## src/rtl/draw_rect_ctl.sv

```systemverilog
// Rectangle position controller: follows the mouse, then on a click
// drops under gravity with damped bounces off the bottom and rests.
module draw_rect_ctl #(
  parameter int TICK_DIV   = 650_000,
  parameter int SCREEN_H   = 768,
  parameter int REC_H      = 64,
  parameter int G          = 1,
  parameter int VMAX       = 64,
  parameter int LOSS_SHIFT = 1,
  parameter int MIN_VEL    = 2
) (
  input  logic        clk,
  input  logic        rst,
  input  logic        mouse_left,
  input  logic [11:0] mouse_xpos,
  input  logic [11:0] mouse_ypos,
  output logic [11:0] xpos,
  output logic [11:0] ypos,
  output logic        moving
);

  localparam int FLOOR = SCREEN_H - REC_H;
  localparam int CW = (TICK_DIV > 1) ? $clog2(TICK_DIV) : 1;

  typedef enum logic [1:0] {
    FOLLOW, FALL, RISE, REST
  } state_t;

  state_t        state;
  logic [CW-1:0] cnt;
  logic          btn_q;
  logic          tick;
  logic          click;
  logic [12:0]   vel;
  logic [12:0]   v_sum;
  logic [12:0]   v_inc;
  logic [12:0]   y_ext;
  logic [12:0]   y_nxt;
  logic [12:0]   bnc;

  assign tick  = (cnt == CW'(TICK_DIV - 1));
  assign click = mouse_left & ~btn_q;

  // 13-bit arithmetic keeps y + v from wrapping past 4095
  always_comb begin
    v_sum = vel + 13'(G);
    v_inc = (v_sum > 13'(VMAX)) ? 13'(VMAX) : v_sum;
    y_ext = {1'b0, ypos};
    y_nxt = y_ext + v_inc;
    bnc   = v_inc - (v_inc >> LOSS_SHIFT);
  end

  always_ff @(posedge clk) begin
    if (rst) begin
      state  <= FOLLOW;
      xpos   <= '0;
      ypos   <= '0;
      moving <= 1'b0;
      vel    <= '0;
      cnt    <= '0;
      btn_q  <= 1'b1;
    end else begin
      btn_q <= mouse_left;
      cnt   <= tick ? '0 : cnt + 1'b1;
      unique case (state)
        FOLLOW: begin
          xpos <= mouse_xpos;
          ypos <= mouse_ypos;
          if (click) begin
            state  <= FALL;
            vel    <= '0;
            moving <= 1'b1;
          end
        end
        FALL: begin
          if (tick) begin
            if (y_nxt >= 13'(FLOOR)) begin
              ypos <= 12'(FLOOR);
              if (bnc < 13'(MIN_VEL)) begin
                state  <= REST;
                vel    <= '0;
                moving <= 1'b0;
              end else begin
                state <= RISE;
                vel   <= bnc;
              end
            end else begin
              ypos <= y_nxt[11:0];
              vel  <= v_inc;
            end
          end
        end
        RISE: begin
          if (tick) begin
            if (vel > y_ext) begin
              ypos  <= '0;
              vel   <= '0;
              state <= FALL;
            end else begin
              ypos <= 12'(y_ext - vel);
              if (vel <= 13'(G)) begin
                vel   <= '0;
                state <= FALL;
              end else begin
                vel <= vel - 13'(G);
              end
            end
          end
        end
        REST: begin
          if (click) state <= FOLLOW;
        end
        default: begin
          state  <= FOLLOW;
          moving <= 1'b0;
        end
      endcase
    end
  end

endmodule
```

## config.mk

```make
export PLATFORM = asap7
export DESIGN_NAME = draw_rect_ctl
export DESIGN_NICKNAME = d
export VERILOG_FILES = /design/src/rtl/draw_rect_ctl.sv
export SDC_FILE = /design/constraint.sdc
export NUM_CORES = 1
export LEC_CHECK = 0
export ABC_CLOCK_PERIOD_IN_PS = 1345
export BUFFER_PORTS_ARGS = -buffer_cell BUFx2_ASAP7_75t_R
export CAP_MARGIN = 10
export CORE_MARGIN = 0.75
export CORE_UTILIZATION = 50
export CORNER = BC
export DETAILED_ROUTE_END_ITERATION = 8
export PLACE_DENSITY = 0.7
export RECOVER_POWER = 25
export SLEW_MARGIN = 20
export SYNTH_ARGS = -nofsm -noshare
export SYNTH_HDL_FRONTEND = slang
export SYNTH_SLANG_ARGS = --single-unit
```

## constraint.sdc

```tcl
# times in ps, capacitances in fF
create_clock -name clk -period 1345 [get_ports clk]
set_clock_uncertainty 20 [all_clocks]
set_input_delay 201.75 -clock clk [delete_from_list [all_inputs] [get_ports clk]]
set_output_delay 201.75 -clock clk [all_outputs]
set_load 10 [all_outputs]
```

* Word level (Yosys, flattened, before mapping)
Index checks and enable logic that the tools add are counted. W data, S select, Z words.
Word-level totals: bits in registers 61, input port bits 27
Cells by class: $add $sub $neg 6, $lt $le $gt $ge 5, equality and inequality tests 11, muxes and demuxes 28, bitwise operators 2, reductions and logical operators 8
Operators with widths (count):
- $mux W13 | 8
- $mux W12 | 4
- $pmux W13 S3 | 1
- $pmux W12 S3 | 1
- $add A20 B1 Y20 const B | 1
- $eq A20 B20 Y1 const B | 1
- $mux W2 | 7
- $add A12 B13 Y13 | 1
- $add A13 B1 Y13 const B | 1
- $ge A13 B10 Y1 const B | 1
- $gt A13 B12 Y1 | 1
- $gt A13 B7 Y1 const B | 1
- $le A13 B1 Y1 const B | 1
- $lt A13 B2 Y1 const B | 1
- $sub A13 B1 Y13 const B | 1
- $sub A13 B12 Y13 | 1
- $ne A2 B2 Y1 const B | 6
- $sub A12 B12 Y12 | 1
- $pmux W2 S4 | 1
- $reduce_and A6 Y1 | 1
- $mux W1 | 5
- $reduce_and A5 Y1 | 1
- $eq A2 B2 Y1 const B | 2
- $reduce_and A4 Y1 | 1
- 10 further kinds | 10

* Longest topological paths before layout
Gate-level depths: netlist of run 1.
depth in word-level cells 9, depth in mapped cells 17, mapped depth without buffers 15

* Worst setup path after synthesis of run 1
OpenSTA, ideal clock, no wires.
path kind register to register, from register vel[9], to register vel[3], library setup time 8.5 ps, arrival 427.0 ps, data required time 1316.5 ps, setup slack 889.5 ps, cell stages (with the launch flop) 17, buffers on the path 2, cell sequence DFFHQNx1 > BUFx2 > AND4x1 > AND2x2 > BUFx2 > NAND2x1 > FAx1 > OR2x2 > AND5x1 > AOI211x1 > AO22x1 > OR3x1 > AO31x2 > AND2x2 > OA211x2 > OA211x2 > OA31x2
Between the ends: word-level cells in the longest chain between the ends 9, elaborated cells on any way between the ends 16, those cells by class add/sub (3); order compare (5); mux (8)
Ends and longest elaborated chain:
- start: declaration | RTL line 34 | logic [12:0] vel;
- start signal: assignment | RTL line 85 | vel <= bnc;
- start signal: assignment | RTL line 89 | vel <= v_inc;
- start signal: assignment | RTL line 105 | vel <= vel - 13'(G);
- $add A13 B1 Y13 | RTL line 46 | v_sum = vel + 13'(G);
- $gt A13 B7 Y1 | RTL line 47 | v_inc = (v_sum > 13'(VMAX)) ? 13'(VMAX) : v_sum;
- $mux W13 | RTL line 47
- $sub A13 B12 Y13 | RTL line 50 | bnc = v_inc - (v_inc >> LOSS_SHIFT);
- $lt A13 B2 Y1 | RTL line 79 | if (bnc < 13'(MIN_VEL)) begin
- $mux W13 | RTL line 79
- $mux W13 | RTL line 77 | if (y_nxt >= 13'(FLOOR)) begin
- $mux W13 | RTL line 76 | if (tick) begin
- $pmux W13 S3 (*) | RTL line 65 | unique case (state)
Every way passes the cells marked *; elsewhere a longest branch is shown, timed or not. The select of a mux whose other input is x is not followed. A chain may end at the register's enable or synchronous reset.

* Final worst setup path of run 1
Ends and elaborated chain as after synthesis.

==> results.toml, run 1 <==
[outcome]
status = "completed"

[critical_path]
crit_arrival_ps = 498
reg2reg_to = "vel[3]"
slowest_delay_ps = 58
r2r-start = "vel[9]"
reg2regPathDepth = 14
critical_path_class = "flop to flop"
worstSetupStartpoint = "vel[9]"
path_max_fanout = 19
cp-end-kind = "flop"
crit_chain = "AND4x1 -> AND2x2 -> NAND2x1 -> FAx1 -> OR2x2 -> AND5x1 -> AOI211x1 -> AO22x1 -> OR3x1 -> AO31x2 -> AND2x2 -> OA211x2 -> OA211x2 -> OA31x2"
critPathLaunchType = "flop"
required_ps = 1369
slowest_stage = "DFFHQNx1"
rrSetupSlack_ps = 872

[pwr]
vdd_drop_max_uv = 815.8
leakage_nw = 50.55
power.density_nw_per_um2 = 3530
power.total_w = 0.0002667

[sta]
worst_pin_slew_ps = 182.7
whs_ps = 26.08
relSlewSlack_pct = 42.90
hold_viol = 0
fmax_mhz = 2113
fin_tns_setup_ps = 0
setup_viol = 0
period_minus_slack_ps = 473.3
final_max_slew_viol_count = 0
period_share_pct = 35.19
grt_setup_unrepaired = "no"

[clock_network]
post-cts-setup-buffers = 0
clock_sinks = 60
numCtsBuffers = 9
cts_root_buffer = "BUFx4"
clk_pin_slew_ps = 16
clock_path_buffers = 2
cts_resized = 0
clkLatencyLatePin_ps = 46
cts_hold_buf = 0
cts_tree = "built"
cts.htree.levels = 3

[layout]
antenna_cells = 0
fillers = 757
finalNetCount = 628
multi_input_area_um2 = 47.69
drive_above_1_share_pct = 42.62
post-route-util_pct = 55.04
area_delta_synth_final_pct = 7.867
seq_area_um2 = 17.50

[global_routing]
globalRouteOverflowTotal = 0
grtUsagem4_pct = 2.812
track_usage_pct = 10.51
grt_max_degree = 39
use_m3_pct = 20.14
grt_pass1_wl_um = 2403
grt_pass1_vias = 4842
grt.m2_usage_pct = 25.75
gr-max-usage-layer = "M2"

[synth]
synth_flop_cell = "DFFHQNx1"
synth_cells = 574
synth-seq-area-share_pct = 24.97
avgSynthCellArea_um2 = 0.1221
syn_nets = 604
yosysMostFrequentCell = "DFFHQNx1"
synthTopCellsByArea = "DFFHQNx1 (25%), XNOR2x2 (7.6%), NAND2x1 (6.1%)"
netlist.area_leader.share_pct = 24.97
yosysTopAreaCell = "DFFHQNx1"
synth_seq_cells = 60
synthesis.area_um2 = 70.06
synth_common_cells = "DFFHQNx1 (60), NAND2x1 (49), INVx1 (47)"
yosysUniqueCellTypes = 39
ys_async_sr_fraction_pct = 0
ys_warn_count = 1

[hold_path]
hold_path_class = "flop to flop"
holdPathEnd = "cnt[3]"
hold_depth = 2
min_from = "cnt[3]"

[route]
ant_nets = 0
drc = 0
drt_iter0_markers = 165
via_per_inst = 7.826
wl_um = 1513
wl_per_cell_um = 2.196
vias = 5392
drt_pass1_iterations = 4

[die]
die_w_um = 13.34
initial_utilization_pct = 51.02
die_area_um2 = 177.8
row_count = 43
io_pins = 52
coreArea_um2 = 137.3
die_h_um = 13.34

[place]
place.gp.congestion = 0.6493
numPortBuffers = 51
place_hpwl_um = 1117

[job]
max_cap_violations = 0
==> sequential cells by signal, indices dropped and copies added, names as in the netlist <==
name    count
ypos       12
xpos       12
state       2
moving      1
btn_q       1
cnt        20
vel        12
==> cells by family (layout without fill, tap and decap cells) <==
| family | Yosys count | in the layout | share of synthesized area, % |
|---|---|---|---|
| buffers and inverters | 85 | 114 | 6.951 |
| flip-flops | 60 | 60 | 24.97 |
| AO/OA/AOI/OAI | 149 | 149 | 25.47 |
| XOR/XNOR | 48 | 48 | 11.01 |
| AND/OR/NAND/NOR | 219 | 219 | 28.84 |
| adder cells (fa/ha/maj) | 13 | 13 | 2.747 |
==> stage by stage <==
stage	worst slack, ps	cell area (um^2)	std cells
2_1_floorplan	889.5	70.06	574
3_3_place_gp	879.1	73.47	673
3_5_place_dp	871.0	73.47	673
4_1_cts	876.1	75.57	689
5_1_grt	855.7	75.57	689
6_report	871.7	75.57	689
==> cell type report <==
class,count,share of cell area (%)
Clock buffer,15,2.643
Clock inverter,1,0.1351
Inverter,47,2.720
Multi-Input combinational cell,429,63.11
Sequential cell,60,23.15
Tap cell,86,3.319
Timing Repair Buffer,51,4.920
==> cells in the final DEF (no fill, tap or decap), drive strengths merged <==
| cell type | n |
|---|---|
| OR2 | 26 |
| AOI22 | 1 |
| NOR3 | 2 |
| AOI21 | 9 |
| OR5 | 2 |
| AO32 | 5 |
| OA22 | 2 |
| FA | 3 |
| OAI21 | 7 |
| XOR2 | 14 |
| AOI221 | 4 |
| AND2 | 36 |
| XNOR2 | 34 |
| AO22 | 4 |
| OA211 | 32 |
| AND4 | 8 |
| OA222 | 1 |
| OR3 | 25 |
| OR4 | 11 |
| NAND3 | 4 |
| BUF | 66 |
| AO211 | 1 |
| DFFHQN | 60 |
| MAJ | 10 |
| OA31 | 3 |
| AO221 | 10 |
| NAND2 | 49 |
| AND3 | 41 |
| OA21 | 27 |
| INV | 48 |
| AOI211 | 3 |
| AO31 | 4 |
| AND5 | 7 |
| AO21 | 36 |
| NOR2 | 8 |
==> report_power, final <==
| group | internal [W] | switching, W |
|---|---|---|
| logic | 0.0000591 | 0.0000599 |
| clock network | 0.0000383 | 0.0000260 |
| registers | 0.0000737 | 0.00000973 |
| total | 0.000171 | 0.0000956 |
==> layer usage <==
layer | wire length [um] | part of all wire (%)
M2 | 611 | 40
M3 | 704 | 47
M4 | 169 | 11
M5 | 28 | 1.9
M6 | 0 | 0
M7 | 0 | 0
==> how the worst max path moves through the flow <==
stage,end,slack [ps],cells past startpoint
after CTS,vel[3],876,14
final,vel[3],872,14
after global routing,ypos[8],856,14
after global placement,vel[3],879,14
after floorplan,vel[3],890,16
after detailed placement,vel[3],871,14
==> worst max-delay path, delay by kind of cell, from the launching register on <==
kind	cells	cell delay, ps
AND/OR/NAND/NOR	7	213
AO/OA/AOI/OAI	6	136
flip-flops	1	58
adder cells (fa/ha/maj)	1	37
(Power assumes the default switching activity.)
==> run 2: changes to the inputs <==
--- a/config.mk
+++ b/config.mk
@@ -5,7 +5,8 @@
 export SDC_FILE = /design/constraint.sdc
 export NUM_CORES = 1
 export LEC_CHECK = 0
-export ABC_CLOCK_PERIOD_IN_PS = 1345
+export ABC_AREA = 1
+export ABC_CLOCK_PERIOD_IN_PS = 450
 export BUFFER_PORTS_ARGS = -buffer_cell BUFx2_ASAP7_75t_R
 export CAP_MARGIN = 10
 export CORE_MARGIN = 0.75
==> constraint.sdc (replaced) <==
# times in ps, capacitances in fF
create_clock -name clk -period 450 [get_ports clk]
set_clock_uncertainty 20 [all_clocks]
set_input_delay 67.5 -clock clk [delete_from_list [all_inputs] [get_ports clk]]
set_output_delay 67.5 -clock clk [all_outputs]
set_load 10 [all_outputs]
==> results.toml, run 2 <==
[die]
die_h_um = 13.42
io_pins = 52
die_area_um2 = 180.2
row_count = 43
die_w_um = 13.42
coreArea_um2 = 137.9
initial_utilization_pct = 51.53

[route]
drt_pass1_iterations = 4
ant_nets = 0
dr_wl_m3_um = 689
drc = 0
wl_per_cell_um = 1.864
wl_um = 1374
m2_length_um = 541
via_per_inst = 6.820
wl_m4_um = 117
drt_iter0_markers = 65
vias = 5026

[critical_path]
crit_chain = "NOR2x2 -> NAND2x2 -> NOR2x1 -> OAI21x1 -> XOR2x1 -> NAND2x1 -> OAI21x1 -> AOI21x1 -> XOR2x2 -> NOR2x1 -> OAI21x1 -> NAND2x2 -> NOR2x2 -> NAND2x1 -> AOI21x1"
rrSetupSlack_ps = 64
slowest_stage = "DFFHQNx1"
cp-end-kind = "flop"
path_max_fanout = 9
required_ps = 467
crit_arrival_ps = 404
critPathLaunchType = "flop"
r2r-start = "vel[0]"
timing.critical_path.mode_cell = "OAI21x1"
slowest_delay_ps = 61
reg2regPathDepth = 15
critical_path_class = "flop to flop"
reg2reg_to = "ypos[5]"

[synth]
synth_cells = 606
yosysMostFrequentCell = "INVx1"
synth_seq_cells = 60
synthTopCellsByArea = "DFFHQNx1 (25%), NAND2x1 (8.0%), AOI21x1 (7.5%)"
synth-seq-area-share_pct = 24.62
netlist.area_leader.share_pct = 24.62
synth_common_cells = "INVx1 (87), NAND2x1 (65), DFFHQNx1 (60)"
syn_nets = 636
yosysUniqueCellTypes = 42
yosysTopAreaCell = "DFFHQNx1"
synthesis.area_um2 = 71.08
ys_async_sr_fraction_pct = 0
synth_flop_cell = "DFFHQNx1"
ys_warn_count = 1
avgSynthCellArea_um2 = 0.1173

[sta]
relSlewSlack_pct = 56.78
hold_viol = 0
setup_viol = 0
grt_setup_unrepaired = "no"
fmax_mhz = 2588
period_share_pct = 85.86
fin_tns_setup_ps = 0
worst_pin_slew_ps = 138.3
period_minus_slack_ps = 386.4
final_max_slew_viol_count = 0

[layout]
antenna_cells = 0
area_delta_synth_final_pct = 7.733
largest_register_ffs = 20
drive_above_1_share_pct = 30.72
final_area_um2 = 76.57
final_common_cell = "INVx1"
regMostFlops = "cnt"
post-route-util_pct = 55.52
layout_common_cells = "INVx1 (87), NAND2x1 (65), DFFHQNx1 (60)"
finalNetCount = 676

[clock_network]
clkLatencyLatePin_ps = 47
cts_root_buffer = "BUFx4"
numCtsBuffers = 9
clk_pin_slew_ps = 16
clock_path_buffers = 2
post-cts-setup-buffers = 0
cts_tree = "built"
clock_sinks = 60
cts.htree.levels = 3
cts_hold_buf = 0
cts_resized = 0

[global_routing]
grt_pass1_wl_um = 2231
track_usage_pct = 9.750
grt_pass1_vias = 4755
globalRouteOverflowTotal = 0
grt_max_degree = 25

[pwr]
leakage_nw = 47.97
vdd_drop_max_uv = 7943
power.density_nw_per_um2 = 26370

[place]
place_hpwl_um = 1101
place.gp.congestion = 0.5718
numPortBuffers = 51
place_area_um2 = 74.75

[hold_path]
min_from = "mouse_xpos[6]"
hold_depth = 2
holdPathEnd = "xpos[6]"
hold_path_class = "primary input to flop"

[outcome]
status = "completed"

[job]
max_cap_violations = 0
==> run 2: worst max-delay path by stage <==
| stage | start | to | depth (start not counted) |
|---|---|---|---|
| finish | vel[0] | ypos[5] | 15 |
| global route | vel[1] | ypos[8] | 15 |
| detailed placement | vel[0] | vel[6] | 15 |
| CTS | vel[0] | vel[6] | 15 |
| global placement | vel[8] | vel[6] | 15 |
| floorplan | vel[11] | vel[6] | 16 |
==> run 2: cell type report <==
type,count,area (um^2)
clock buffer,14,1.648
clock inverter,2,0.1750
fill,757,61.35
inverter,93,4.214
multi-input combinational,430,46.73
sequential,60,17.50
tap,86,2.508
timing repair buffer,52,3.805
==> run 2: logic make-up after synthesis <==
family | after synthesis | synth area share [%]
AOI/OAI and AO/OA | 178 | 27.57
buffers and inverters | 116 | 9.641
and+or+nand+nor | 216 | 29.91
adders and majority gates | 5 | 1.231
DFF | 60 | 24.62
xor gates and xnor gates | 31 | 7.036
==> run 2: where the power goes <==
| part | total [W] | internal (W) | switching (W) |
|---|---|---|---|
| logic | 0.00147 | 0.000596 | 0.000874 |
| registers | 0.000381 | 0.000293 | 0.0000878 |
| clock network | 0.000170 | 0.0000911 | 0.0000785 |
==> run 2: critical path: cells and delay by family (launching register included) <==
| family | cells | cell delay, ps |
|---|---|---|
| flip-flops | 1 | 61 |
| AND/OR/NAND/NOR | 8 | 142 |
| XOR/XNOR | 2 | 64 |
| AO/OA/AOI/OAI | 5 | 84 |
==> run 2: metal layers <==
layer  share of wire, %  GRT usage, %  up-vias
M5                  1.9         2.031        0
M6                    0             0        0
M4                  8.5         2.918       45
M2                   39         22.26     2700
M1                    -             -     2047
M7                    0             0        -
M3                   50         20.06      234
==> run 2: stage by stage <==
stage | total power [W] | std cells | hold WS (ps) | worst slack, ps
2_1_floorplan | 0.001773 | 606 | 20.87 | 96.37
6_report | 0.002020 | 737 | 14.07 | 63.61
3_5_place_dp | 0.001854 | 721 | 21.89 | 61.74
3_3_place_gp | 0.001842 | 721 | 22.31 | 67.21
4_1_cts | 0.002022 | 737 | 12.71 | 67.03
5_1_grt | 0.002087 | 737 | 11.00 | 50.27
==> run 3: changes to the inputs <==
--- a/config.mk
+++ b/config.mk
@@ -10,10 +10,11 @@
 export BUFFER_PORTS_ARGS = -buffer_cell BUFx2_ASAP7_75t_R
 export CAP_MARGIN = 10
 export CORE_MARGIN = 0.75
-export CORE_UTILIZATION = 50
+export CORE_UTILIZATION = 25
 export CORNER = BC
+export CTS_CLUSTER_DIAMETER = 25
 export DETAILED_ROUTE_END_ITERATION = 8
-export PLACE_DENSITY = 0.7
+export PLACE_DENSITY = 0.41
 export RECOVER_POWER = 25
 export SLEW_MARGIN = 20
 export SYNTH_ARGS = -nofsm -noshare
==> results.toml, run 3 (synthesized netlist as in run 2, its figures left out) <==
[sta]
grt_setup_unrepaired = "no"
period_share_pct = 88.06
fin_tns_setup_ps = 0
hold_viol = 0
period_minus_slack_ps = 396.2
final_max_slew_viol_count = 0
relSlewSlack_pct = 54.32
worst_pin_slew_ps = 146.2
setup_viol = 0
fmax_mhz = 2524

[pwr]
p_sw_share_pct = 52.25
seqPwrFrac_pct = 18.6
power_switching_w = 0.001070
combPwrFrac_pct = 72.1
power.density_nw_per_um2 = 26240
clockPowerShare_pct = 9.3
leakage_nw = 48.20
vdd_drop_max_uv = 4560
internal_power_w = 0.0009784
power.total_w = 0.002049

[hold_path]
hold_depth = 2
hold_path_class = "primary input to flop"

[route]
m2_length_um = 704
drt_iter0_markers = 92
wl_per_cell_um = 2.049
vias = 5094
wl_um = 1588
ant_nets = 0
wl_m4_um = 78
via_per_inst = 6.573
drt_pass1_iterations = 2
dr_wl_m3_um = 768
drc = 0

[layout]
drive_above_1_share_pct = 30.72
finalNetCount = 676
layout_common_cells = "INVx1 (87), NAND2x1 (65), DFFHQNx1 (60)"
regMostFlops = "cnt"
final_common_cell = "INVx1"
largest_register_ffs = 20
area_delta_synth_final_pct = 9.845
antenna_cells = 0

[place]
numPortBuffers = 51
place.gp.congestion = 0.5667
place_hpwl_um = 1273

[critical_path]
slowest_delay_ps = 63
cp_top_family = "simple AND/OR/NAND/NOR gates"
rrSetupSlack_ps = 54
crit_buf_inv = 0
crit_chain = "NOR2x2 -> NAND2x2 -> NOR2x1 -> OAI21x1 -> XOR2x1 -> NAND2x1 -> OAI21x1 -> AOI21x1 -> NOR2x2 -> XOR2x1 -> OAI21x1 -> NAND2x2 -> NOR2x2 -> NAND2x1 -> AOI21x1"
reg2regPathDepth = 15
crit_arrival_ps = 423
cp-end-kind = "flop"
slowest_stage = "DFFHQNx1"
critPathLaunchType = "flop"
critical_path_class = "flop to flop"
cp.depth = 15
path_max_fanout = 9
required_ps = 477

[global_routing]
grt_pass1_wl_um = 2485
grt_pass1_vias = 4815
globalRouteOverflowTotal = 0
grt_max_degree = 25
track_usage_pct = 5.843

[clock_network]
cts_hold_buf = 0
clkLatencyLatePin_ps = 49
clock_path_buffers = 2
clock_sinks = 60
cts.htree.levels = 3
numCtsBuffers = 9
post-cts-setup-buffers = 0
cts_root_buffer = "BUFx4"
cts_tree = "built"
cts_resized = 0
clk_pin_slew_ps = 20

[die]
die_area_um2 = 337.1
die_h_um = 18.36
die_w_um = 18.36
io_pins = 52
row_count = 62
coreArea_um2 = 282.0
initial_utilization_pct = 25.20

[outcome]
status = "completed"

[job]
max_cap_violations = 0
run 3: worst paths after layout:
path                            endpoint            from
worst max-delay path              vel[6]          vel[0]
worst min-delay path            xpos[10]  mouse_xpos[10]
worst max register to register    vel[6]          vel[0]
worst min register to register    cnt[2]          cnt[2]
run 3: cell type report:
| class | count | area, um^2 |
|---|---|---|
| Fill cell | 1324 | 204.0 |
| Multi-Input combinational cell | 430 | 46.73 |
| Sequential cell | 60 | 17.50 |
| Inverter | 93 | 4.214 |
| Timing Repair Buffer | 52 | 3.805 |
| Tap cell | 124 | 3.616 |
| Clock buffer | 10 | 1.356 |
| Clock inverter | 6 | 0.8602 |
run 3: worst reg2reg max path: cells and delay by family (launching register included):
| kind | cells | stage delay (ps) |
|---|---|---|
| XOR/XNOR | 2 | 60 |
| AO/OA/AOI/OAI | 5 | 87 |
| flip-flops | 1 | 63 |
| AND/OR/NAND/NOR | 8 | 165 |
run 3: per-stage QoR:
step	hold slack (ps)	utilization [%]	instance area [um^2]	instances	setup slack, ps
after floorplan	20.87	-	71.08	606	96.37
after global placement	22.28	26.90	75.86	759	59.29
after detailed placement	22.78	26.90	75.86	759	53.21
after CTS	9.617	27.68	78.08	775	57.55
after global routing	8.418	27.68	78.08	775	38.44
final	11.92	27.68	78.08	775	53.75
run 3: routing by layer:
metal	track usage, %	vias up	part of all wire [%]
M1	-	2047	-
M2	13.59	2844	44
M3	11.75	172	48
M4	1.741	31	4.9
M5	1.302	0	2.3
M6	0	0	0
M7	0	-	0
run 3: power groups by stage:
| stage | sequential [W] | clock (W) | combinational [W] |
|---|---|---|---|
| after floorplan | 0.000344 | 0 | 0.00143 |
| after global placement | 0.000388 | 0 | 0.00149 |
| after detailed placement | 0.000390 | 0 | 0.00148 |
| after CTS | 0.000381 | 0.000195 | 0.00149 |
| after global routing | 0.000386 | 0.000202 | 0.00155 |
| final | 0.000381 | 0.000190 | 0.00148 |
